This design was run with modified .lib files in place of the original ASAP7 PDK's. Gate delays, capacitances and power were changed (see the excerpt below), so these are not the results of the original ASAP7. The PDK's .lef, .gds and wire RC files are unchanged.

### config.mk
export PLATFORM = asap7
export DESIGN_NAME = mem_arbiter
export DESIGN_NICKNAME = d
export VERILOG_FILES = /design/src/rtl/mem_arbiter.sv
export SDC_FILE = /design/constraint.sdc
export NUM_CORES = 1
export LEC_CHECK = 0
export ABC_CLOCK_PERIOD_IN_PS = 190
export BUFFER_PORTS_ARGS = -buffer_cell BUFx4_ASAP7_75t_R
export CORE_MARGIN = 1
export CORE_UTILIZATION = 30
export CORNER = TC
export CTS_CLUSTER_DIAMETER = 20
export DETAILED_ROUTE_END_ITERATION = 8
export PLACE_DENSITY_LB_ADDON = 0.12
export SLEW_MARGIN = 20
export SYNTH_ARGS = -nofsm -noshare
export SYNTH_HDL_FRONTEND = slang
export SYNTH_SLANG_ARGS = --single-unit
export TC_NLDM_LIB_FILES = /design/modified/asap7sc7p5t_AO_RVT_TT_nldm_211120.lib /design/modified/asap7sc7p5t_INVBUF_RVT_TT_nldm_220122.lib /design/modified/asap7sc7p5t_OA_RVT_TT_nldm_211120.lib /design/modified/asap7sc7p5t_SIMPLE_RVT_TT_nldm_211120.lib /design/modified/asap7sc7p5t_SEQ_RVT_TT_nldm_220123.lib
### constraint.sdc
# times in ps, capacitances in fF
create_clock -name clk -period 190 [get_ports clk]
set_clock_uncertainty 5 [all_clocks]
set_input_delay 9.5 -clock clk [delete_from_list [all_inputs] [get_ports clk]]
set_output_delay 9.5 -clock clk [all_outputs]
set_load 0.5 [all_outputs]
### src/rtl/mem_arbiter.sv
// mem_arbiter: shares one single-pulse memory request interface between fetch (port 0) and load/store (port 1)
module mem_arbiter #(
  parameter int DATA_WIDTH    = 32,
  parameter int ADDR_WIDTH    = 32,
  parameter int STRB_WIDTH    = DATA_WIDTH/8,
  parameter int PRIORITY_MODE = 0
) (
  input  logic                  clk,
  input  logic                  rstn,
  input  logic                  p0_req,
  input  logic                  p1_req,
  input  logic                  p0_wen,
  input  logic                  p1_wen,
  input  logic [ADDR_WIDTH-1:0] p0_addr,
  input  logic [ADDR_WIDTH-1:0] p1_addr,
  input  logic [DATA_WIDTH-1:0] p0_wdata,
  input  logic [DATA_WIDTH-1:0] p1_wdata,
  input  logic [STRB_WIDTH-1:0] p0_wstrb,
  input  logic [STRB_WIDTH-1:0] p1_wstrb,
  output logic [DATA_WIDTH-1:0] p0_rdata,
  output logic [DATA_WIDTH-1:0] p1_rdata,
  output logic                  p0_ready,
  output logic                  p1_ready,
  output logic                  mem_req,
  output logic                  mem_wen,
  output logic [ADDR_WIDTH-1:0] mem_addr,
  output logic [DATA_WIDTH-1:0] mem_wdata,
  output logic [STRB_WIDTH-1:0] mem_wstrb,
  input  logic [DATA_WIDTH-1:0] mem_rdata,
  input  logic                  mem_ready,
  input  logic                  mem_busy,
  output logic                  grant,
  output logic                  arb_busy
);
  typedef enum logic [1:0] {IDLE, WAIT, DONE} state_t;
  state_t state;
  logic   last_grant;
  logic   win;
  assign arb_busy = state != IDLE;
  // winner if an issue happens this cycle: port 0 first in fixed mode, otherwise a tie goes to the port not served last
  always_comb
    win = (PRIORITY_MODE != 0) ? !p0_req : ((p0_req && p1_req) ? !last_grant : p1_req);
  // issue/wait/complete sequencing with every output registered
  always_ff @(posedge clk or negedge rstn)
    if (!rstn) begin
      state      <= IDLE;
      last_grant <= 1'b1;
      grant      <= 1'b0;
      mem_req    <= 1'b0;
      mem_wen    <= 1'b0;
      mem_addr   <= '0;
      mem_wdata  <= '0;
      mem_wstrb  <= '0;
      p0_ready   <= 1'b0;
      p1_ready   <= 1'b0;
      p0_rdata   <= '0;
      p1_rdata   <= '0;
    end else begin
      case (state)
        IDLE: if ((p0_req || p1_req) && !mem_busy) begin
          mem_wen    <= win ? p1_wen : p0_wen;
          mem_addr   <= win ? p1_addr : p0_addr;
          mem_wdata  <= win ? p1_wdata : p0_wdata;
          mem_wstrb  <= win ? p1_wstrb : p0_wstrb;
          grant      <= win;
          last_grant <= win;
          mem_req    <= 1'b1;
          state      <= WAIT;
        end
        WAIT: begin
          mem_req <= 1'b0;
          if (mem_ready) begin
            p0_ready <= !grant;
            p1_ready <= grant;
            if (!mem_wen && grant) p1_rdata <= mem_rdata;
            if (!mem_wen && !grant) p0_rdata <= mem_rdata;
            state <= DONE;
          end
        end
        DONE: begin
          p0_ready <= 1'b0;
          p1_ready <= 1'b0;
          state    <= IDLE;
        end
        default: begin
          mem_req  <= 1'b0;
          p0_ready <= 1'b0;
          p1_ready <= 1'b0;
          state    <= IDLE;
        end
      endcase
    end
endmodule

### asap7_excerpts/config.mk
# Some lines of asap7/config.mk
# A value set with ?= is a default, which the design's own settings replace.
export DONT_USE_CELLS          = *x1p*_ASAP7* *xp*_ASAP7*
export DONT_USE_CELLS          += SDF* ICG*
export IO_PLACER_H             ?= M4
export IO_PLACER_V             ?= M5
export PLACE_DENSITY ?= 0.60
export MIN_ROUTING_LAYER       ?= M2
export MIN_CLK_ROUTING_LAYER   ?= M4
export MAX_ROUTING_LAYER       ?= M7
### asap7_excerpts/tech.lef
# Some lines of asap7/lef/asap7_tech_1x_201209.lef
LAYER M2
  TYPE ROUTING ;
  DIRECTION HORIZONTAL ;
  WIDTH 0.018 ;
  PITCH 0.045 0.036 ;
END M2
LAYER M3
  TYPE ROUTING ;
  DIRECTION VERTICAL ;
  PITCH 0.036 ;
  WIDTH 0.018 ;
END M3
LAYER M4
  TYPE ROUTING ;
  DIRECTION HORIZONTAL ;
  PITCH 0.048 ;
  WIDTH 0.024 ;
END M4
LAYER M5
  TYPE ROUTING ;
  DIRECTION VERTICAL ;
  PITCH 0.048 ;
  WIDTH 0.024 ;
END M5
LAYER M6
  TYPE ROUTING ;
  DIRECTION HORIZONTAL ;
  PITCH 0.064 ;
  WIDTH 0.032 ;
END M6
LAYER M7
  TYPE ROUTING ;
  DIRECTION VERTICAL ;
  PITCH 0.064 ;
  WIDTH 0.032 ;
  TYPE ROUTING ;
  DIRECTION VERTICAL ;
END M7
# Some lines of asap7/lef/asap7sc7p5t_28_R_1x_220121a.lef
SITE asap7sc7p5t
  CLASS CORE ;
  SIZE 0.054 BY 0.270 ;
END asap7sc7p5t
### asap7_excerpts/setRC.tcl
# Some lines of asap7/setRC.tcl
# Resistance in kohm and capacitance in fF, per um of wire. Final timing uses extracted values instead.
set_layer_rc -layer M2 -resistance 4.62311E-02 -capacitance 1.84542E-01
set_layer_rc -layer M3 -resistance 3.63251E-02 -capacitance 1.53955E-01
set_layer_rc -layer M4 -resistance 2.03083E-02 -capacitance 1.89434E-01
set_layer_rc -layer M5 -resistance 1.93005E-02 -capacitance 1.71593E-01
set_layer_rc -layer M6 -resistance 1.18619E-02 -capacitance 1.76146E-01
set_layer_rc -layer M7 -resistance 1.25311E-02 -capacitance 1.47030E-01
set_wire_rc -signal -resistance 3.23151E-02 -capacitance 1.73323E-01
set_wire_rc -clock -resistance 5.13971E-02 -capacitance 1.44549E-01
### asap7_excerpts/modified/cells.lib
/* Modified .lib (not the original ASAP7 values) */
/* An excerpt, not the whole library; the values are the modified ones that the flow read. It holds,
   for a selection of cell families, the type with the most instances after synthesis of the first
   run. It also covers part of the worst setup path after synthesis of the first run. Some of that
   path's arcs have their delay table, with only the index points near the path's slews and loads.
   Further tables are examples, with their first few index points only. All files have the units and
   conditions of the first. Everything else is left out. */
/* /design/modified/asap7sc7p5t_AO_RVT_TT_nldm_211120.lib (modified) */
library (asap7sc7p5t_AO_RVT_TT_nldm_211120) {
  delay_model : table_lookup;
  capacitive_load_unit (1,ff);
  leakage_power_unit : "1pW";
  time_unit : "1ps";
  voltage_unit : "1V";
  input_threshold_pct_fall : 50;
  input_threshold_pct_rise : 50;
  nom_voltage : 0.7;
  output_threshold_pct_fall : 50;
  output_threshold_pct_rise : 50;
  slew_lower_threshold_pct_fall : 10;
  slew_lower_threshold_pct_rise : 10;
  slew_upper_threshold_pct_fall : 90;
  slew_upper_threshold_pct_rise : 90;
  lu_table_template (delay_template_7x7_x1) {
    variable_1 : input_net_transition;
    variable_2 : total_output_net_capacitance;
  }
  power_lut_template (power_template_7x7_x1) {
    variable_1 : input_transition_time;
    variable_2 : total_output_net_capacitance;
  }
  cell (AO21x2_ASAP7_75t_R) {
    area : 0.10206;
    pin (Y) {
      direction : output;
      function : "(A1 * A2) + (B)";
      max_capacitance : 92.16;
      timing () {
        related_pin : "A2";
        timing_sense : positive_unate;
        timing_type : combinational;
        cell_rise (delay_template_7x7_x1) {
          index_1 ("10, 20");
          index_2 ("1.44, 2.88, 5.76");
          values ( \
            "14.2044, 16.5831, 20.7148", \
            "16.1686, 18.5831, 22.702" \
          );
        }
      }
    }
    pin (A1) {
      direction : input;
      capacitance : 0.578593;
    }
    pin (A2) {
      direction : input;
      capacitance : 0.594672;
    }
    pin (B) {
      direction : input;
      capacitance : 0.595344;
    }
  }
  cell (AO221x1_ASAP7_75t_R) {
    area : 0.1458;
    leakage_power () {
      value : 201.962;
    }
    pin (Y) {
      direction : output;
      function : "(A1 * A2) + (B1 * B2) + (C)";
      max_capacitance : 46.08;
      internal_power () {
        related_pin : "C";
        when : "(!A1 * !A2 * !B1 * !B2)";
        rise_power (power_template_7x7_x1) {
          index_1 ("5, 10, 20");
          index_2 ("0.72, 1.44");
          values ( \
            "0.0920927, 0.0957956", \
            "0.08988, 0.0934241", \
            "0.0855762, 0.0880924" \
          );
        }
      }
    }
    pin (A1) {
      direction : input;
      capacitance : 0.490786;
    }
    pin (A2) {
      direction : input;
      capacitance : 0.45511;
    }
    pin (B1) {
      direction : input;
      capacitance : 0.538549;
    }
    pin (B2) {
      direction : input;
      capacitance : 0.504352;
    }
    pin (C) {
      direction : input;
      capacitance : 0.500924;
    }
  }
}
/* /design/modified/asap7sc7p5t_INVBUF_RVT_TT_nldm_220122.lib (modified) */
library (asap7sc7p5t_INVBUF_RVT_TT_nldm_211120) {
  lu_table_template (delay_template_7x7_x1) {
    variable_1 : input_net_transition;
    variable_2 : total_output_net_capacitance;
  }
  cell (BUFx12f_ASAP7_75t_R) {
    area : 0.26244;
    pin (Y) {
      direction : output;
      function : "A";
      max_capacitance : 368.64;
      timing () {
        related_pin : "A";
        timing_sense : positive_unate;
        timing_type : combinational;
        cell_rise (delay_template_7x7_x1) {
          index_1 ("10, 20");
          index_2 ("11.52, 23.04");
          values ( \
            "16.8104, 20.6817", \
            "19.5801, 23.4542" \
          );
        }
      }
    }
    pin (A) {
      direction : input;
      capacitance : 1.8743;
    }
  }
  cell (BUFx2_ASAP7_75t_R) {
    area : 0.0729;
    leakage_power () {
      value : 167.804;
    }
    pin (Y) {
      direction : output;
      function : "A";
      max_capacitance : 92.16;
    }
    pin (A) {
      direction : input;
      capacitance : 0.427423;
    }
  }
  cell (INVx1_ASAP7_75t_R) {
    area : 0.04374;
    leakage_power () {
      value : 66.5064;
    }
    pin (Y) {
      direction : output;
      function : "!A";
      max_capacitance : 46.08;
    }
    pin (A) {
      direction : input;
      capacitance : 0.570334;
    }
  }
  cell (INVx3_ASAP7_75t_R) {
    area : 0.0729;
    pin (Y) {
      direction : output;
      function : "!A";
      max_capacitance : 92.16;
      timing () {
        related_pin : "A";
        timing_sense : negative_unate;
        timing_type : combinational;
        cell_rise (delay_template_7x7_x1) {
          index_1 ("20, 40, 80");
          index_2 ("1.44, 2.88, 5.76");
          values ( \
            "7.40729, 9.58603, 12.9891", \
            "9.85804, 12.9827, 17.6353", \
            "13.235, 17.5536, 23.9475" \
          );
        }
      }
    }
    pin (A) {
      direction : input;
      capacitance : 1.62551;
    }
  }
}
/* /design/modified/asap7sc7p5t_OA_RVT_TT_nldm_211120.lib (modified) */
library (asap7sc7p5t_OA_RVT_TT_nldm_211120) {
  lu_table_template (delay_template_7x7_x1) {
    variable_1 : input_net_transition;
    variable_2 : total_output_net_capacitance;
  }
  power_lut_template (power_template_7x7_x1) {
    variable_1 : input_transition_time;
    variable_2 : total_output_net_capacitance;
  }
  cell (OA21x2_ASAP7_75t_R) {
    area : 0.10206;
    leakage_power () {
      value : 200.939;
    }
    pin (Y) {
      direction : output;
      function : "(A1 * B) + (A2 * B)";
      max_capacitance : 92.16;
      timing () {
        related_pin : "A1";
        timing_sense : positive_unate;
        timing_type : combinational;
        cell_rise (delay_template_7x7_x1) {
          index_1 ("5, 10");
          index_2 ("1.44, 2.88, 5.76");
          values ( \
            "13.6727, 16.0633, 20.2125", \
            "14.6585, 17.0475, 21.1916" \
          );
        }
      }
      internal_power () {
        related_pin : "B";
        when : "(!A1 * A2)";
        rise_power (power_template_7x7_x1) {
          index_1 ("5, 10, 20");
          index_2 ("1.44, 2.88");
          values ( \
            "0.157901, 0.165532", \
            "0.154535, 0.161936", \
            "0.150731, 0.154157" \
          );
        }
      }
    }
    pin (A1) {
      direction : input;
      capacitance : 0.493669;
    }
    pin (A2) {
      direction : input;
      capacitance : 0.520553;
    }
    pin (B) {
      direction : input;
      capacitance : 0.509662;
    }
  }
}
/* /design/modified/asap7sc7p5t_SIMPLE_RVT_TT_nldm_211120.lib (modified) */
library (asap7sc7p5t_SIMPLE_RVT_TT_nldm_211120) {
  lu_table_template (delay_template_7x7_x1) {
    variable_1 : input_net_transition;
    variable_2 : total_output_net_capacitance;
  }
  cell (AND2x2_ASAP7_75t_R) {
    area : 0.08748;
    leakage_power () {
      value : 188.73;
    }
    pin (Y) {
      direction : output;
      function : "(A * B)";
      max_capacitance : 92.16;
    }
    pin (A) {
      direction : input;
      capacitance : 0.439827;
    }
    pin (B) {
      direction : input;
      capacitance : 0.478953;
    }
  }
  cell (AND5x2_ASAP7_75t_R) {
    area : 0.2916;
    pin (Y) {
      direction : output;
      function : "(A * B * C * D * E)";
      max_capacitance : 368.64;
      timing () {
        related_pin : "D";
        timing_sense : positive_unate;
        timing_type : combinational;
        cell_rise (delay_template_7x7_x1) {
          index_1 ("5, 10, 20");
          index_2 ("5.76, 11.52");
          values ( \
            "49.2721, 62.3555", \
            "50.6066, 63.732", \
            "52.8136, 65.9323" \
          );
        }
      }
    }
    pin (A) {
      direction : input;
      capacitance : 0.907648;
    }
    pin (B) {
      direction : input;
      capacitance : 0.863564;
    }
    pin (C) {
      direction : input;
      capacitance : 0.889814;
    }
    pin (D) {
      direction : input;
      capacitance : 0.862332;
    }
    pin (E) {
      direction : input;
      capacitance : 0.85079;
    }
  }
  cell (NAND2x1_ASAP7_75t_R) {
    area : 0.08748;
    leakage_power () {
      value : 158.75;
    }
    pin (Y) {
      direction : output;
      function : "(!A) + (!B)";
      max_capacitance : 46.08;
      timing () {
        related_pin : "A";
        timing_sense : negative_unate;
        timing_type : combinational;
        cell_rise (delay_template_7x7_x1) {
          index_1 ("5, 10, 20");
          index_2 ("0.72, 1.44");
          values ( \
            "11.6224, 14.9423", \
            "13.5436, 16.9725", \
            "17.6408, 21.005" \
          );
        }
      }
    }
    pin (A) {
      direction : input;
      capacitance : 0.81195;
    }
    pin (B) {
      direction : input;
      capacitance : 0.812071;
    }
  }
  cell (NOR2x1_ASAP7_75t_R) {
    area : 0.08748;
    leakage_power () {
      value : 98.4754;
    }
    pin (Y) {
      direction : output;
      function : "(!A * !B)";
      max_capacitance : 46.08;
      timing () {
        related_pin : "A";
        timing_sense : negative_unate;
        timing_type : combinational;
        cell_rise (delay_template_7x7_x1) {
          index_1 ("5, 10");
          index_2 ("0.72, 1.44, 2.88");
          values ( \
            "9.49606, 12.3667, 18.0219", \
            "11.0345, 13.9278, 19.6124" \
          );
        }
      }
    }
    pin (A) {
      direction : input;
      capacitance : 1.1816;
    }
    pin (B) {
      direction : input;
      capacitance : 1.20027;
    }
  }
  cell (OR2x2_ASAP7_75t_R) {
    area : 0.08748;
    leakage_power () {
      value : 163.703;
    }
    pin (Y) {
      direction : output;
      function : "(A) + (B)";
      max_capacitance : 92.16;
      timing () {
        related_pin : "A";
        timing_sense : positive_unate;
        timing_type : combinational;
        cell_rise (delay_template_7x7_x1) {
          index_1 ("5, 10, 20");
          index_2 ("1.44, 2.88");
          values ( \
            "11.9617, 14.1428", \
            "13.1022, 15.2936", \
            "15.2792, 17.4424" \
          );
        }
      }
    }
    pin (A) {
      direction : input;
      capacitance : 0.587792;
    }
    pin (B) {
      direction : input;
      capacitance : 0.604086;
    }
  }
  cell (TIEHIx1_ASAP7_75t_R) {
    area : 0.04374;
    leakage_power () {
      value : 1.16619;
    }
    pin (H) {
      direction : output;
      function : "1";
    }
  }
}
/* /design/modified/asap7sc7p5t_SEQ_RVT_TT_nldm_220123.lib (modified) */
library (asap7sc7p5t_SEQ_RVT_TT_nldm_220123) {
  lu_table_template (delay_template_7x7) {
    variable_1 : input_net_transition;
    variable_2 : total_output_net_capacitance;
  }
  power_lut_template (passive_power_template_7x1) {
    variable_1 : input_transition_time;
  }
  cell (DFFASRHQNx1_ASAP7_75t_R) {
    area : 0.37908;
    leakage_power () {
      value : 487.658;
    }
    pin (QN) {
      direction : output;
      function : "IQN";
      max_capacitance : 46.08;
      timing () {
        related_pin : "CLK";
        timing_sense : non_unate;
        timing_type : rising_edge;
        cell_fall (delay_template_7x7) {
          index_1 ("5, 10, 20");
          index_2 ("2.88, 5.76");
          values ( \
            "47.0513, 56.4517", \
            "48.2618, 57.6621", \
            "50.6143, 60.0164" \
          );
        }
      }
    }
    pin (CLK) {
      direction : input;
      capacitance : 0.435125;
      internal_power () {
        when : "(!D * !RESETN * !SETN * !QN)";
        rise_power (passive_power_template_7x1) {
          index_1 ("5, 10");
          values ( \
            "0.226962, 0.224492" \
          );
        }
      }
    }
    pin (D) {
      direction : input;
      capacitance : 0.527978;
    }
    pin (RESETN) {
      direction : input;
      capacitance : 0.695403;
    }
    pin (SETN) {
      direction : input;
      capacitance : 1.01468;
    }
    ff (IQN,IQNN) {
      clear : "!SETN";
      clocked_on : "CLK";
      next_state : "!D";
      preset : "!RESETN";
    }
  }
}
Results with the modified .lib:
### Yosys cells after proc, flatten, opt, wreduce, memory -nomap -nowiden

Cells that the tools add are included.

| word-level totals | value |
|---|---|
| input port bits | 176 |
| logic and storage cells | 49 |
| output and inout port bits | 138 |
| flip-flop bits (word level) | 140 |

| operators by class | value |
|---|---|
| mux-type cells | 14 |
| equality and inequality tests | 4 |
| bitwise logic cells | 2 |
| reductions and logical operators | 17 |

Operators with widths:

| operator | number |
|---|---|
| 2-to-1 mux 32 bit | 2 |
| AND reduction 2 bit | 4 |
| one-hot mux 1 bit (2 select lines) | 3 |
| AND reduction 3 bit | 2 |
| 2-to-1 mux 1 bit | 5 |
| logical AND 1 bit | 4 |
| zero test 1 bit | 4 |
| 2-to-1 mux 2 bit | 2 |
| 2-to-1 mux 4 bit | 1 |
| inequality test 2 bit, second input constant | 2 |
| one-hot mux 2 bit (2 select lines) | 1 |
| equality test 2 x 1 -> 1 bit, second input constant | 1 |
| equality test 2 bit, second input constant | 1 |
| zero test 2 bit | 1 |
| NOT 1 bit | 2 |
| nonzero test 2 bit | 1 |
| logical OR 1 bit | 1 |

### Longest topological paths before layout

Gate-level depths: netlist of the first run.

| depth | value |
|---|---|
| depth after elaboration | 4 |
| gate-level depth with buffers | 6 |
| mapped depth without buffers | 4 |

### Least setup slack after synthesis of the first run

Ideal clock, no wire load.

| timing | value |
|---|---|
| path type | flip-flop to flip-flop |
| from | reg state[0] |
| to | reg p0_rdata[11] |
| buffers on the path | 2 |
| clock period less this slack | 180.3 ps |
| setup time | 12.8 ps |
| slack | 9.7 ps |
| arrival | 162.5 ps |
| cell stages (with the launch flop) | 6 |
| required time | 172.2 ps |
| cells stage by stage | DFFASRHQNx1 -> INVx3 -> AND5x2 -> BUFx12f -> BUFx3 -> AO21x2 |

| on the way | value |
|---|---|
| word-level cells in the longest chain between the ends | 2 |

RTL lines:

| what | line | source |
|---|---|---|
| start, declared | 36 | `state_t state;` |
| start signal, assigned | 46 | `state <= IDLE;` |
| start signal, assigned | 68 | `state <= WAIT;` |
| start signal, assigned | 77 | `state <= DONE;` |
| equality test 2 x 1 -> 1 bit | 59 | `case (state)` |
| AND reduction 3 bit (no source line) | n/a |  |
| end signal, assigned | 76 | `if (!mem_wen && !grant) p0_rdata <= mem_rdata;` |
| end, declared | 20 | `output logic [DATA_WIDTH-1:0] p0_rdata,` |

Every way passes these cells.
A chain may end at the register's enable or synchronous reset.

### Worst setup path in the final report of the first run

| timing | value |
|---|---|
| from | reg state[0] |
| to | reg p1_rdata[18] |

| on the way | value |
|---|---|
| word-level cells in the longest chain between the ends | 2 |

RTL lines:

| what | line | source |
|---|---|---|
| equality test 2 x 1 -> 1 bit | 59 |  |
| AND reduction 3 bit (no source line) | n/a |  |
| end signal, assigned | 75 | `if (!mem_wen && grant) p1_rdata <= mem_rdata;` |
| end, declared | 21 | `output logic [DATA_WIDTH-1:0] p1_rdata,` |

Every way passes these cells.

### Cells and area after synthesis of the first run, for the excerpt's cell types

Cells by type:

| cell | number | area of all instances (um^2) |
|---|---|---|
| DFFASRHQNx1 | 140 | 53.071 |
| INVx1 | 138 | 6.036 |
| AND2x2 | 70 | 6.124 |
| AO221x1 | 69 | 10.060 |
| OA21x2 | 69 | 7.042 |
| NOR2x1 | 66 | 5.774 |
| AO21x2 | 56 | 5.715 |
| BUFx2 | 30 | 2.187 |
| BUFx12f | 8 | 2.100 |
| NAND2x1 | 3 | 0.262 |
| AND5x2 | 2 | 0.583 |
| OR2x2 | 1 | 0.087 |
| INVx3 | 1 | 0.073 |
| TIEHIx1 | 1 | 0.044 |
| other types (9) | 34 | 3.324 |
| total | 688 | 102.483 |

### Cell delays on the worst setup path before layout of the first run

Ideal clock, no wire load.

| start of the path | value |
|---|---|
| path type | flip-flop to flip-flop |
| launch clock arrival | 0.0 ps |

Arcs:

| cell | timing arc | transitions | input slew (ps) | output load (fF) | cell delay (ps) | arrival at the output (ps) |
|---|---|---|---|---|---|---|
| DFFASRHQNx1 | CLK->QN | rise->fall | 0.0 | 5.07 | 53.0 | 53.0 |
| INVx3 | A->Y | fall->rise | 36.5 | 2.67 | 11.9 | 64.9 |
| AND5x2 | D->Y | rise->rise | 13.4 | 1.87 | 42.5 | 107.4 |
| BUFx12f | A->Y | rise->rise | 19.0 | 11.94 | 19.4 | 126.9 |
| BUFx3 | A->Y | rise->rise | 12.4 | 5.95 | 21.3 | 148.2 |
| AO21x2 | A2->Y | rise->rise | 18.5 | 0.53 | 14.4 | 162.5 |

| end of the path | value |
|---|---|
| arrival | 162.5 ps |
| required time | 172.2 ps |
| slack | 9.7 ps |

Results with the modified .lib:
==> flow_metrics.env, run 1 <==
export IMPL_status="finished, violations left"
export IMPL_violations="negative setup slack"
export IMPL_netSwitchingPower_mw=1.29
export IMPL_path_cells="BUFx6f, INVx4, AND5x2, BUFx6f, BUFx12f, NOR2x2, AO21x2"
export IMPL_rrSetupSlack_ps=-5
export IMPL_finalWeightedCongestion=0.544
export IMPL_utilization_pct=53.7
export IMPL_reg2reg_to="p1_rdata[18]"
export IMPL_fin_crit_ps=195
export IMPL_vias_per_cell=5.79
export IMPL_clock_power_share_pct=18.2
export IMPL_drt_wirelength_per_cell_microns=1.88
export IMPL_clk_latency_ps=66
export IMPL_rsz0062_at_grt="yes"
export IMPL_grt_pass1_vias=8728
export IMPL_reg2reg_depth=7
export IMPL_p_leak_nw=196
export IMPL_setup_violations_final=16
export IMPL_vias=9990
export IMPL_synthCells=688
export IMPL_totalPowerFinal_mw=4.42
export IMPL_crit_slowest_cell="DFFASRHQNx1"
export IMPL_path_clk_slew_ps=13
export IMPL_cts_tree="done"
export IMPL_yosysSeqAreaShare_pct=51.8
export IMPL_setup_ws_ps=-5.14
export IMPL_cp_endpoint="p1_rdata[18]"
export IMPL_design_area_sq_um=182
export IMPL_synth_seq_cells=140
export IMPL_cp_arrival_ps=249
export IMPL_ant_nets=0
export IMPL_cts_path_max_buffers=2
export IMPL_die_h_microns=20.5
export IMPL_syn_avg_cell_area_sq_um=0.149
export IMPL_yosysTopAreaCell="DFFASRHQNx1"
export IMPL_grt_pass1_wl_microns=4520
export IMPL_routed_wl_microns=3240
export IMPL_cp_startpoint="state[0]"
export IMPL_num_rows=68
export IMPL_synth_top_cell_area_share_pct=51.8
export IMPL_netlist_area_sq_um=102
export IMPL_finalHoldViolCount=0
export IMPL_rr_startpoint="state[0]"
export IMPL_htree_levels=4
export IMPL_pwr_density_cell_nw_per_um2=24300
export IMPL_p_sw_share_pct=29.1
export IMPL_grt_overflow=0
export IMPL_core_area_sq_um=338
export IMPL_crit_path_end_kind="flop"
export IMPL_dr_first_iter_drc_count=332
export IMPL_grt_max_degree=40
export IMPL_holdWs_ps=3.70
export IMPL_cap_violations=0
export IMPL_dp_hpwl_microns=2070
export IMPL_cts_made_buffers=17
export IMPL_drv_slew=0
export IMPL_critPathMaxStageDelay_ps=49
export IMPL_root_buffer="BUFx4"
export IMPL_cts_sinks=140
export IMPL_synth_area_leaders="DFFASRHQNx1 (52%), AO221x1 (9.8%), OA21x2 (6.9%)"
export IMPL_slew_headroom_pct=62.4
export IMPL_yosys_warnings=1
export IMPL_finalNetCount=1753
export IMPL_min_period_over_period_pct=103
export IMPL_timing_fmax_mhz=5120
export IMPL_placed_area_sq_um=143
export IMPL_area_delta_synth_final_pct=77.2
export IMPL_power_internal_mw=3.13
export IMPL_drt_pre_antenna_iters=4
export IMPL_worstHoldPathType="in -> reg"
export IMPL_p_comb_share_pct=48.2
export IMPL_io_pin_count=314
export IMPL_antenna_cells=0
export IMPL_crit_required_ps=244
export IMPL_cpMostUsedCell="BUFx6f"
export IMPL_startpoint_type="flop"
export IMPL_io_buffers=313
export IMPL_drive_gt1_share_pct=65.0
export IMPL_worst_pin_slew_ps=120
export IMPL_seqPwrFrac_pct=33.6
export IMPL_grt_usage_pct=8.56
export IMPL_vdd_drop_max_uv=7380
export IMPL_dieWidth_microns=20.5
export IMPL_start_util_pct=30.3
export IMPL_die_area_sq_um=420
export IMPL_worstSetupPathType="reg -> reg"
export IMPL_ys_types=23
export IMPL_worst_path_max_fanout=6
export IMPL_drc=0
-- per-layer routing --
| metal | routed length, microns | global-route usage [%] |
|---|---|---|
| M7 | 0 | 0 |
| M6 | 0 | 0 |
| M5 | 159 | 3.09 |
| M4 | 413 | 4.94 |
| M3 | 1490 | 15.7 |
| M2 | 1170 | 18.6 |
-- through the flow --
stage	cells	TNS, ps	setup WS (ps)
2_1_floorplan	827	0	9.71
3_3_place_gp	1256	0	5.18
3_5_place_dp	1256	0	2.81
4_1_cts	1552	-85.4	-3.98
5_1_grt	1726	-153	-7.24
6_report	1726	-24.8	-5.14
-- power by group through the flow --
| stage | clock, mW | sequential, mW | combinational (mW) |
|---|---|---|---|
| 3_5_place_dp | 0 | 1.47 | 1.93 |
| 6_report | 0.806 | 1.48 | 2.13 |
| 2_1_floorplan | 0 | 1.44 | 0.953 |
| 3_3_place_gp | 0 | 1.47 | 1.92 |
| 5_1_grt | 0.847 | 1.50 | 2.24 |
| 4_1_cts | 0.821 | 1.46 | 2.04 |
-- state kept, by name (all words and copies together), names as in the netlist --
register and flops:
last_grant 1, mem_addr 32, p1_ready 1, mem_req 1, mem_wstrb 4, p1_rdata 32
mem_wdata 32, p0_ready 1, grant 1, mem_wen 1, state 2, p0_rdata 32
-- layout make-up --
cell class | instances | area, sq um
Fill cell | 1767 | 156
Sequential cell | 140 | 53.1
Inverter | 140 | 6.18
Clock buffer | 18 | 3.47
Clock inverter | 14 | 1.18
Multi-Input combinational cell | 356 | 38.7
Tie cell | 140 | 6.12
Tap cell | 136 | 3.97
Timing Repair Buffer | 782 | 68.9
-- cell usage after synthesis --
library cell and number:
OAI21x1 2, AO21x2 56, NOR3x2 1, TIEHIx1 1
OR2x2 1, AO21x1 11, BUFx2 30, NAND2x1 3
AND5x2 2, NOR2x1 66, INVx1 138, AND2x2 70
OA21x2 69, BUFx3 14, BUFx12f 8, AND3x1 1
AO221x1 69, OR3x1 1, INVx3 1, NAND2x2 1
DFFASRHQNx1 140, INVx2 1, OA211x2 2
-- worst max-delay path, delay by kind of cell, from the launching register on --
family | cells | cell delay, ps
AOI/OAI and AO/OA | 1 | 17
buffers and inverters | 4 | 62
DFF | 1 | 49
and+or+nand+nor | 2 | 48
-- worst min-delay path by stage --
| stage | end | cells past startpoint | slack, ps | start |
|---|---|---|---|---|
| after global placement | p1_rdata[21] | 1 | 28 | rstn |
| final | mem_wdata[28] | 5 | 4 | p0_wdata[28] |
| after detailed placement | p1_rdata[21] | 1 | 28 | rstn |
| after floorplan | last_grant | 0 | -14 | rstn |
| after CTS | mem_addr[1] | 4 | -15 | p1_addr[1] |
| after global routing | mem_wdata[20] | 5 | -0.1 | p1_wdata[20] |
-- cells by family (layout without fill, tap and decap cells) --
logic type	count (synthesis)	in the layout	synth area share, %
AO/OA/AOI/OAI	209	209	23.7
buffers and inverters	192	954	11.4
flip-flops	140	140	51.8
other	1	140	0.0427
AND/OR/NAND/NOR	146	147	13.1
-- placed cells by master (no fill, tap or decap), drive strengths merged --
master     Yosys  final
OA21          69     69
OR3            1      1
AO21          67     67
OAI21          2      2
AND2          70     70
INV          140    154
TIEHI          1    140
NAND2          4      4
AND3           1      1
NOR3           1      1
DFFASRHQN    140    140
BUF           52    800
AO221         69     69
OR2            1      1
OA211          2      2
NOR2          66     66
AND5           2      3
-- repair_timing --
item | 4_1_cts | 5_1_grt
setup buffers | 3 | 4
endpoints found under the setup margin | 2 | 97
pin swaps | 2 | 1
hold buffers | 259 | 163
endpoints found under the hold margin | 229 | 69
gates cloned | 2 | 7
gates resized for setup | 7 | 39
(Power assumes the default switching activity.)
==> inputs of run 2 (changes only) <==
--- a/config.mk
+++ b/config.mk
@@ -5,6 +5,7 @@
 export SDC_FILE = /design/constraint.sdc
 export NUM_CORES = 1
 export LEC_CHECK = 0
+export ABC_AREA = 1
 export ABC_CLOCK_PERIOD_IN_PS = 190
 export BUFFER_PORTS_ARGS = -buffer_cell BUFx4_ASAP7_75t_R
 export CORE_MARGIN = 1
@@ -12,7 +13,7 @@
 export CORNER = TC
 export CTS_CLUSTER_DIAMETER = 20
 export DETAILED_ROUTE_END_ITERATION = 8
-export PLACE_DENSITY_LB_ADDON = 0.12
+export SETUP_SLACK_MARGIN = 40.0
 export SLEW_MARGIN = 20
 export SYNTH_ARGS = -nofsm -noshare
 export SYNTH_HDL_FRONTEND = slang
Results with the modified .lib:
==> flow_metrics.env, run 2 <==
export IMPL_status="complete, no violations"
export IMPL_utilization_pct=62.3
export IMPL_final_cell_mix="BUFx2 (559), BUFx3 (214), OAI21x1 (201)"
export IMPL_setup_violations_final=0
export IMPL_place_ws_ps=20.4
export IMPL_holdWs_ps=4.51
export IMPL_vdd_drop_max_uv=8420
export IMPL_synthCells=875
export IMPL_cp_arrival_ps=175
export IMPL_yosysTopAreaCell="DFFASRHQNx1"
export IMPL_yosys_warnings=1
export IMPL_worstSetupPathType="reg -> out"
export IMPL_cts_path_max_buffers=2
export IMPL_setup_ws_ps=0.512
export IMPL_whs_endpoint="mem_addr[22]"
export IMPL_finalNetCount=2311
export IMPL_critPathMaxStageDelay_ps=45
export IMPL_cap_violations=0
export IMPL_drt_m2_wl_microns=1480
export IMPL_worst_path_max_fanout=2
export IMPL_die_h_microns=22.0
export IMPL_yosysSeqAreaShare_pct=44.2
export IMPL_synth_seq_cells=140
export IMPL_ys_async_sr_fraction_pct=100
export IMPL_vias_per_cell=5.96
export IMPL_slew_headroom_pct=61.9
export IMPL_startpoint_type="flop"
export IMPL_area_delta_synth_final_pct=104
export IMPL_totalPowerFinal_mw=6.22
export IMPL_syn_avg_cell_area_sq_um=0.137
export IMPL_grt_overflow=0
export IMPL_p_leak_nw=282
export IMPL_pwr_density_cell_nw_per_um2=25400
export IMPL_grt_max_degree=30
export IMPL_clk_latency_ps=67
export IMPL_layout_commonest_cell="BUFx2"
export IMPL_io_pin_count=314
export IMPL_holdCritStartpoint="p0_addr[22]"
export IMPL_dieWidth_microns=22.0
export IMPL_cts_made_buffers=17
export IMPL_ys_flop_type="DFFASRHQNx1"
export IMPL_grt_pass1_wl_microns=6030
export IMPL_ant_nets=0
export IMPL_vias=13600
export IMPL_dr_first_iter_drc_count=180
export IMPL_rrSetupSlack_ps=3
export IMPL_drive_gt1_share_pct=59.5
export IMPL_start_util_pct=30.5
export IMPL_timing_fmax_mhz=5280
export IMPL_cts_sinks=140
export IMPL_finalHoldViolCount=0
export IMPL_dp_hpwl_microns=2510
export IMPL_synth_most_common_cell="INVx1"
export IMPL_dr_wl_m3_microns=2370
export IMPL_netlist_area_sq_um=120
export IMPL_num_rows=73
export IMPL_rr_startpoint="state[0]"
export IMPL_fin_crit_ps=189
export IMPL_drt_pre_antenna_iters=4
export IMPL_drc=0
export IMPL_die_area_sq_um=484
export IMPL_synth_top_cell_area_share_pct=44.2
export IMPL_design_area_sq_um=245
export IMPL_htree_levels=4
export IMPL_io_buffers=313
export IMPL_cpMostUsedCell="BUFx6f"
export IMPL_synth_area_leaders="DFFASRHQNx1 (44%), OAI21x1 (20%), AOI211x1 (10%)"
export IMPL_placed_area_sq_um=164
export IMPL_root_buffer="BUFx4"
export IMPL_drv_slew=0
export IMPL_finalWeightedCongestion=0.546
export IMPL_crit_path_end_kind="primary output"
export IMPL_core_area_sq_um=393
export IMPL_ys_top_cells_by_count="INVx1 (245), OAI21x1 (201), DFFASRHQNx1 (140)"
export IMPL_reg2reg_depth=9
export IMPL_holdPathStages=6
export IMPL_path_cells="NAND2x2, BUFx6f, BUFx12f, BUFx6f"
export IMPL_worstHoldPathType="in -> reg"
export IMPL_cts_tree="done"
export IMPL_grt_pass1_vias=11700
export IMPL_min_period_over_period_pct=99.7
export IMPL_drt_wirelength_per_cell_microns=2.02
export IMPL_crit_required_ps=176
export IMPL_antenna_cells=0
export IMPL_grt_usage_pct=9.79
export IMPL_path_clk_slew_ps=13
export IMPL_dr_wl_m4_microns=622
export IMPL_rsz0062_at_grt="yes"
export IMPL_crit_slowest_cell="DFFASRHQNx1"
export IMPL_reg2reg_to="mem_wdata[6]"
export IMPL_worst_pin_slew_ps=122
export IMPL_routed_wl_microns=4620
export IMPL_ys_types=16
## run 2: cell families (layout without fill, tap and decap cells)
logic type	Yosys count	after routing	share of synthesized area, %
buffers and inverters	311	1442	13.1
flip-flops	140	140	44.2
AND/OR/NAND/NOR	79	79	5.81
AO/OA/AOI/OAI	344	344	36.8
other	1	140	0.0365
## run 2: layout make-up
| type | count | area (sq um) |
|---|---|---|
| clock inverter | 6 | 0.467 |
| timing repair buffer | 1167 | 113 |
| multi-input combinational | 423 | 51.8 |
| fill | 1564 | 148 |
| tie | 140 | 6.12 |
| tap | 146 | 4.26 |
| inverter | 246 | 11.7 |
| sequential | 140 | 53.1 |
| clock buffer | 23 | 4.04 |
## run 2: power by group
group | switching, mW | internal (mW) | total (mW)
Sequential | 0.199 | 1.17 | 1.37
Combinational | 1.47 | 2.56 | 4.03
Clock | 0.328 | 0.486 | 0.814
Total | 2.00 | 4.22 | 6.22
## run 2: worst max path at each step
stage	start	slack, ps	depth (start not counted)	end
2_1_floorplan	state[0]	37	6	mem_addr[0]
3_3_place_gp	state[1]	22	5	mem_wdata[4]
3_5_place_dp	last_grant	20	5	mem_wen
4_1_cts	state[1]	-2	4	arb_busy
5_1_grt	state[1]	-9	4	arb_busy
6_report	state[1]	0.5	4	arb_busy
## run 2: critical path: cells and delay by family (launching register included)
family | cells | cell delay (ps)
buffers and inverters | 3 | 42
DFF | 1 | 45
and+or+nand+nor | 1 | 20
## run 2: metrics by stage
step / setup TNS (ps) / instances
after global placement: 0 / 1462
after global routing: -61.5 / 2291
final: 0 / 2291
after floorplan: 0 / 1014
after CTS: -2.31 / 1986
after detailed placement: 0 / 1462
## run 2: what timing repair did
action / in CTS / in global routing
endpoints found under the hold margin: 184 / 71
cloned: 23 / 3
hold buffers: 332 / 227
resized for setup: 348 / 116
setup buffers: 140 / 75
setup endpoints to repair: 272 / 277
pin swaps: 20 / 20
## run 2: layer usage
layer	share of wire (%)	track usage (%)	vias up
M1	-	-	5122
M2	32	21.1	7301
M3	51	19.7	1046
M4	13	4.71	175
M5	3.1	2.38	2
M6	0	0	0
M7	0	0	-
==> inputs of run 3 (changes only) <==
--- a/config.mk
+++ b/config.mk
@@ -9,11 +9,12 @@
 export ABC_CLOCK_PERIOD_IN_PS = 190
 export BUFFER_PORTS_ARGS = -buffer_cell BUFx4_ASAP7_75t_R
 export CORE_MARGIN = 1
-export CORE_UTILIZATION = 30
+export CORE_UTILIZATION = 53
 export CORNER = TC
 export CTS_CLUSTER_DIAMETER = 20
 export DETAILED_ROUTE_END_ITERATION = 8
-export SETUP_SLACK_MARGIN = 40.0
+export PLACE_DENSITY = 0.83
+export SETUP_SLACK_MARGIN = 50.0
 export SLEW_MARGIN = 20
 export SYNTH_ARGS = -nofsm -noshare
 export SYNTH_HDL_FRONTEND = slang
Results with the modified .lib:
==> flow_metrics.env, run 3 <==
export IMPL_status="stopped before the end"
export IMPL_stop_stage="global routing (5_1_grt)"
export IMPL_tool_error="[ERROR DPL-0038] Utilization greater than 100%, impossible to legalize"
export IMPL_start_util_pct=53.8
export IMPL_ys_async_sr_fraction_pct=100
export IMPL_io_pin_count=314
export IMPL_root_buffer="BUFx4"
export IMPL_dp_hpwl_microns=2160
export IMPL_ys_types=16
export IMPL_yosysTopAreaCell="DFFASRHQNx1"
export IMPL_num_rows=55
export IMPL_io_buffers=313
export IMPL_cts_path_max_buffers=2
export IMPL_postGrtWorstEndpoint="arb_busy"
export IMPL_syn_avg_cell_area_sq_um=0.137
export IMPL_grt_max_degree=54
export IMPL_ys_top_cells_by_count="INVx1 (245), OAI21x1 (201), DFFASRHQNx1 (140)"
export IMPL_cts_made_buffers=17
export IMPL_synth_top_cell_area_share_pct=44.2
export IMPL_finalWeightedCongestion=0.567
export IMPL_htree_levels=4
export IMPL_synth_seq_cells=140
export IMPL_synth_area_leaders="DFFASRHQNx1 (44%), OAI21x1 (20%), AOI211x1 (10%)"
export IMPL_yosys_warnings=1
export IMPL_synthCells=875
export IMPL_dieWidth_microns=17.0
export IMPL_ys_flop_type="DFFASRHQNx1"
export IMPL_worstEndpointType="top-level output"
export IMPL_cts_sinks=140
export IMPL_die_h_microns=17.0
export IMPL_synth_most_common_cell="INVx1"
export IMPL_yosysSeqAreaShare_pct=44.2
export IMPL_netlist_area_sq_um=120
## run 3: through the flow
step | hold slack [ps] | worst slack, ps | utilization (%) | cell area [sq um] | instances
4_1_cts | -33.0 | 0.880 | 90.4 | 202 | 1813
3_5_place_dp | 27.3 | 9.07 | 72.1 | 161 | 1407
3_3_place_gp | 27.1 | 11.6 | 72.1 | 161 | 1407
2_1_floorplan | -14.2 | 37.9 | - | 128 | 1014
## run 3: logic make-up after synthesis
family,count (synthesis),synth area share [%]
AO/OA/AOI/OAI,344,36.8
buffers and inverters,311,13.1
flip-flops,140,44.2
AND/OR/NAND/NOR,79,5.81
other,1,0.0365
## run 3: repair_timing
action / 4_1_cts
cloned: 21
pin swaps: 13
resized for setup: 163
hold buffers: 304
setup buffers: 49
endpoints found under the setup margin: 275
endpoints found under the hold margin: 186
==> inputs of run 4 (changes only) <==
--- a/config.mk
+++ b/config.mk
@@ -9,12 +9,10 @@
 export ABC_CLOCK_PERIOD_IN_PS = 190
 export BUFFER_PORTS_ARGS = -buffer_cell BUFx4_ASAP7_75t_R
 export CORE_MARGIN = 1
-export CORE_UTILIZATION = 53
+export CORE_UTILIZATION = 40
 export CORNER = TC
-export CTS_CLUSTER_DIAMETER = 20
 export DETAILED_ROUTE_END_ITERATION = 8
-export PLACE_DENSITY = 0.83
-export SETUP_SLACK_MARGIN = 50.0
+export PLACE_DENSITY_LB_ADDON = 0.15
 export SLEW_MARGIN = 20
 export SYNTH_ARGS = -nofsm -noshare
 export SYNTH_HDL_FRONTEND = slang
Results with the modified .lib:
==> flow_metrics.env, run 4 (synthesized netlist as in run 2, its figures left out) <==
export IMPL_io_buffers=313
export IMPL_grt_use_m2_pct=21.6
export IMPL_cp_arrival_ps=240
export IMPL_cts_tree="done"
export IMPL_p_comb_share_pct=52.6
export IMPL_core_area_sq_um=294
export IMPL_worst_pin_slew_ps=111
export IMPL_dp_hpwl_microns=2270
export IMPL_min_period_over_period_pct=97.9
export IMPL_path_clk_slew_ps=15
export IMPL_worstHoldPathType="in -> reg"
export IMPL_grt_max_degree=43
export IMPL_finalNetCount=2047
export IMPL_startpoint_type="flop"
export IMPL_cts_made_buffers=17
export IMPL_clk_latency_ps=64
export IMPL_status="complete, no violations"
export IMPL_dr_first_iter_drc_count=202
export IMPL_drv_slew=0
export IMPL_fin_crit_ps=186
export IMPL_grt_pass1_wl_microns=5050
export IMPL_dp_cells=1429
export IMPL_dieWidth_microns=19.3
export IMPL_area_delta_synth_final_pct=73.6
export IMPL_dr_wl_m4_microns=471
export IMPL_design_area_sq_um=208
export IMPL_die_area_sq_um=373
export IMPL_drc=0
export IMPL_routed_wl_microns=3630
export IMPL_utilization_pct=70.8
export IMPL_antenna_cells=0
export IMPL_root_buffer="BUFx4"
export IMPL_reg2reg_to="mem_wstrb[1]"
export IMPL_ant_nets=0
export IMPL_finalHoldViolCount=0
export IMPL_cap_violations=0
export IMPL_m3_usage_pct=21.5
export IMPL_die_h_microns=19.3
export IMPL_start_util_pct=40.8
export IMPL_clock_power_share_pct=18.1
export IMPL_dr_wl_m3_microns=1860
export IMPL_finalWeightedCongestion=0.563
export IMPL_vdd_drop_max_uv=8940
export IMPL_setup_ws_ps=3.98
export IMPL_cts_sinks=140
export IMPL_worst_path_max_fanout=29
export IMPL_layout_cells_non_filler=2010
export IMPL_timing_fmax_mhz=5380
export IMPL_reg2reg_depth=6
export IMPL_p_sw_share_pct=36.1
export IMPL_num_rows=63
export IMPL_grt_usage_pct=10.5
export IMPL_holdCritStartpoint="p0_req"
export IMPL_drive_gt1_share_pct=49.8
export IMPL_holdPathStages=6
export IMPL_vias_per_cell=5.91
export IMPL_htree_levels=4
export IMPL_setup_violations_final=0
export IMPL_seqPwrFrac_pct=29.3
export IMPL_pwr_density_cell_nw_per_um2=22300
export IMPL_drt_wirelength_per_cell_microns=1.80
export IMPL_drt_pre_antenna_iters=5
export IMPL_p_leak_nw=211
export IMPL_groute_layer_m4_usage_pct=5.42
export IMPL_grt_pass1_vias=10500
export IMPL_rrSetupSlack_ps=4
export IMPL_crit_path_end_kind="flop"
export IMPL_netSwitchingPower_mw=1.68
export IMPL_crit_required_ps=244
export IMPL_io_pin_count=314
export IMPL_layout_commonest_cell="BUFx2"
export IMPL_cts_path_max_buffers=2
export IMPL_cp_startpoint="last_grant"
export IMPL_vias=11900
export IMPL_slew_headroom_pct=65.3
export IMPL_busiest_layer="M2"
export IMPL_placed_area_sq_um=162
export IMPL_whs_endpoint="mem_addr[1]"
export IMPL_drt_m2_wl_microns=1130
export IMPL_place_ws_ps=9.66
export IMPL_rr_startpoint="last_grant"
export IMPL_worstSetupPathType="reg -> reg"
export IMPL_final_cell_mix="BUFx2 (543), BUFx4 (315), INVx1 (244)"
export IMPL_grt_overflow=0
export IMPL_power_internal_mw=2.97
[run 4: layout make-up]
cell class              count  area [sq um]
clock buffers              19          3.60
inverters                 246          10.8
multi-input cells         423          51.1
tie cells                 140          6.12
flip-flops and latches    140          53.1
well taps                 126          3.67
fillers                  1373          85.7
clock inverters            13          1.95
repair buffers            903          77.9
[run 4: power groups by stage]
stage,Combinational (mW),Sequential (mW),Clock (mW)
finish,2.44,1.36,0.840
global route,2.57,1.38,0.877
CTS,2.33,1.36,0.850
detailed placement,2.16,1.38,0
global placement,2.15,1.37,0
floorplan,1.18,1.35,0
[run 4: worst max path at each step]
stage / slack (ps) / end
5_1_grt: -0.03 / mem_wstrb[2]
2_1_floorplan: 23 / p0_rdata[10]
3_5_place_dp: 10 / p1_rdata[8]
4_1_cts: 0.1 / mem_wdata[18]
6_report: 4 / mem_wstrb[1]
3_3_place_gp: 11 / p1_rdata[9]
[run 4: what timing repair did]
action | 4_1_cts | 5_1_grt
setup endpoints to repair | 1 | 60
pin swaps | 1 | 1
cloned | 1 | 1
setup buffers | 5 | 1
gates resized for setup | 3 | 8
hold buffers | 294 | 249
endpoints found under the hold margin | 235 | 83
[run 4: critical path: stages (launching register included)]
cell	delay (ps)
DFFASRHQNx1	46
OAI21x1	13
BUFx2	18
INVx2	12
BUFx6f	24
NAND2x1	32
AOI21x1	9
[run 4: metal layers]
metal / part of all wire (%) / vias up
M1: - / 4597
M2: 31 / 6261
M3: 51 / 830
M4: 13 / 184
M5: 4.5 / 0
M6: 0 / 0
M7: 0 / -
[run 4: through the flow]
stage	hold WS (ps)	power [mW]	TNS, ps
5_1_grt	0.0337	4.83	-0.0337
2_1_floorplan	-14.2	2.53	0
4_1_cts	-34.4	4.54	0
6_report	2.03	4.65	0
3_5_place_dp	23.9	3.54	0
3_3_place_gp	24.5	3.53	0
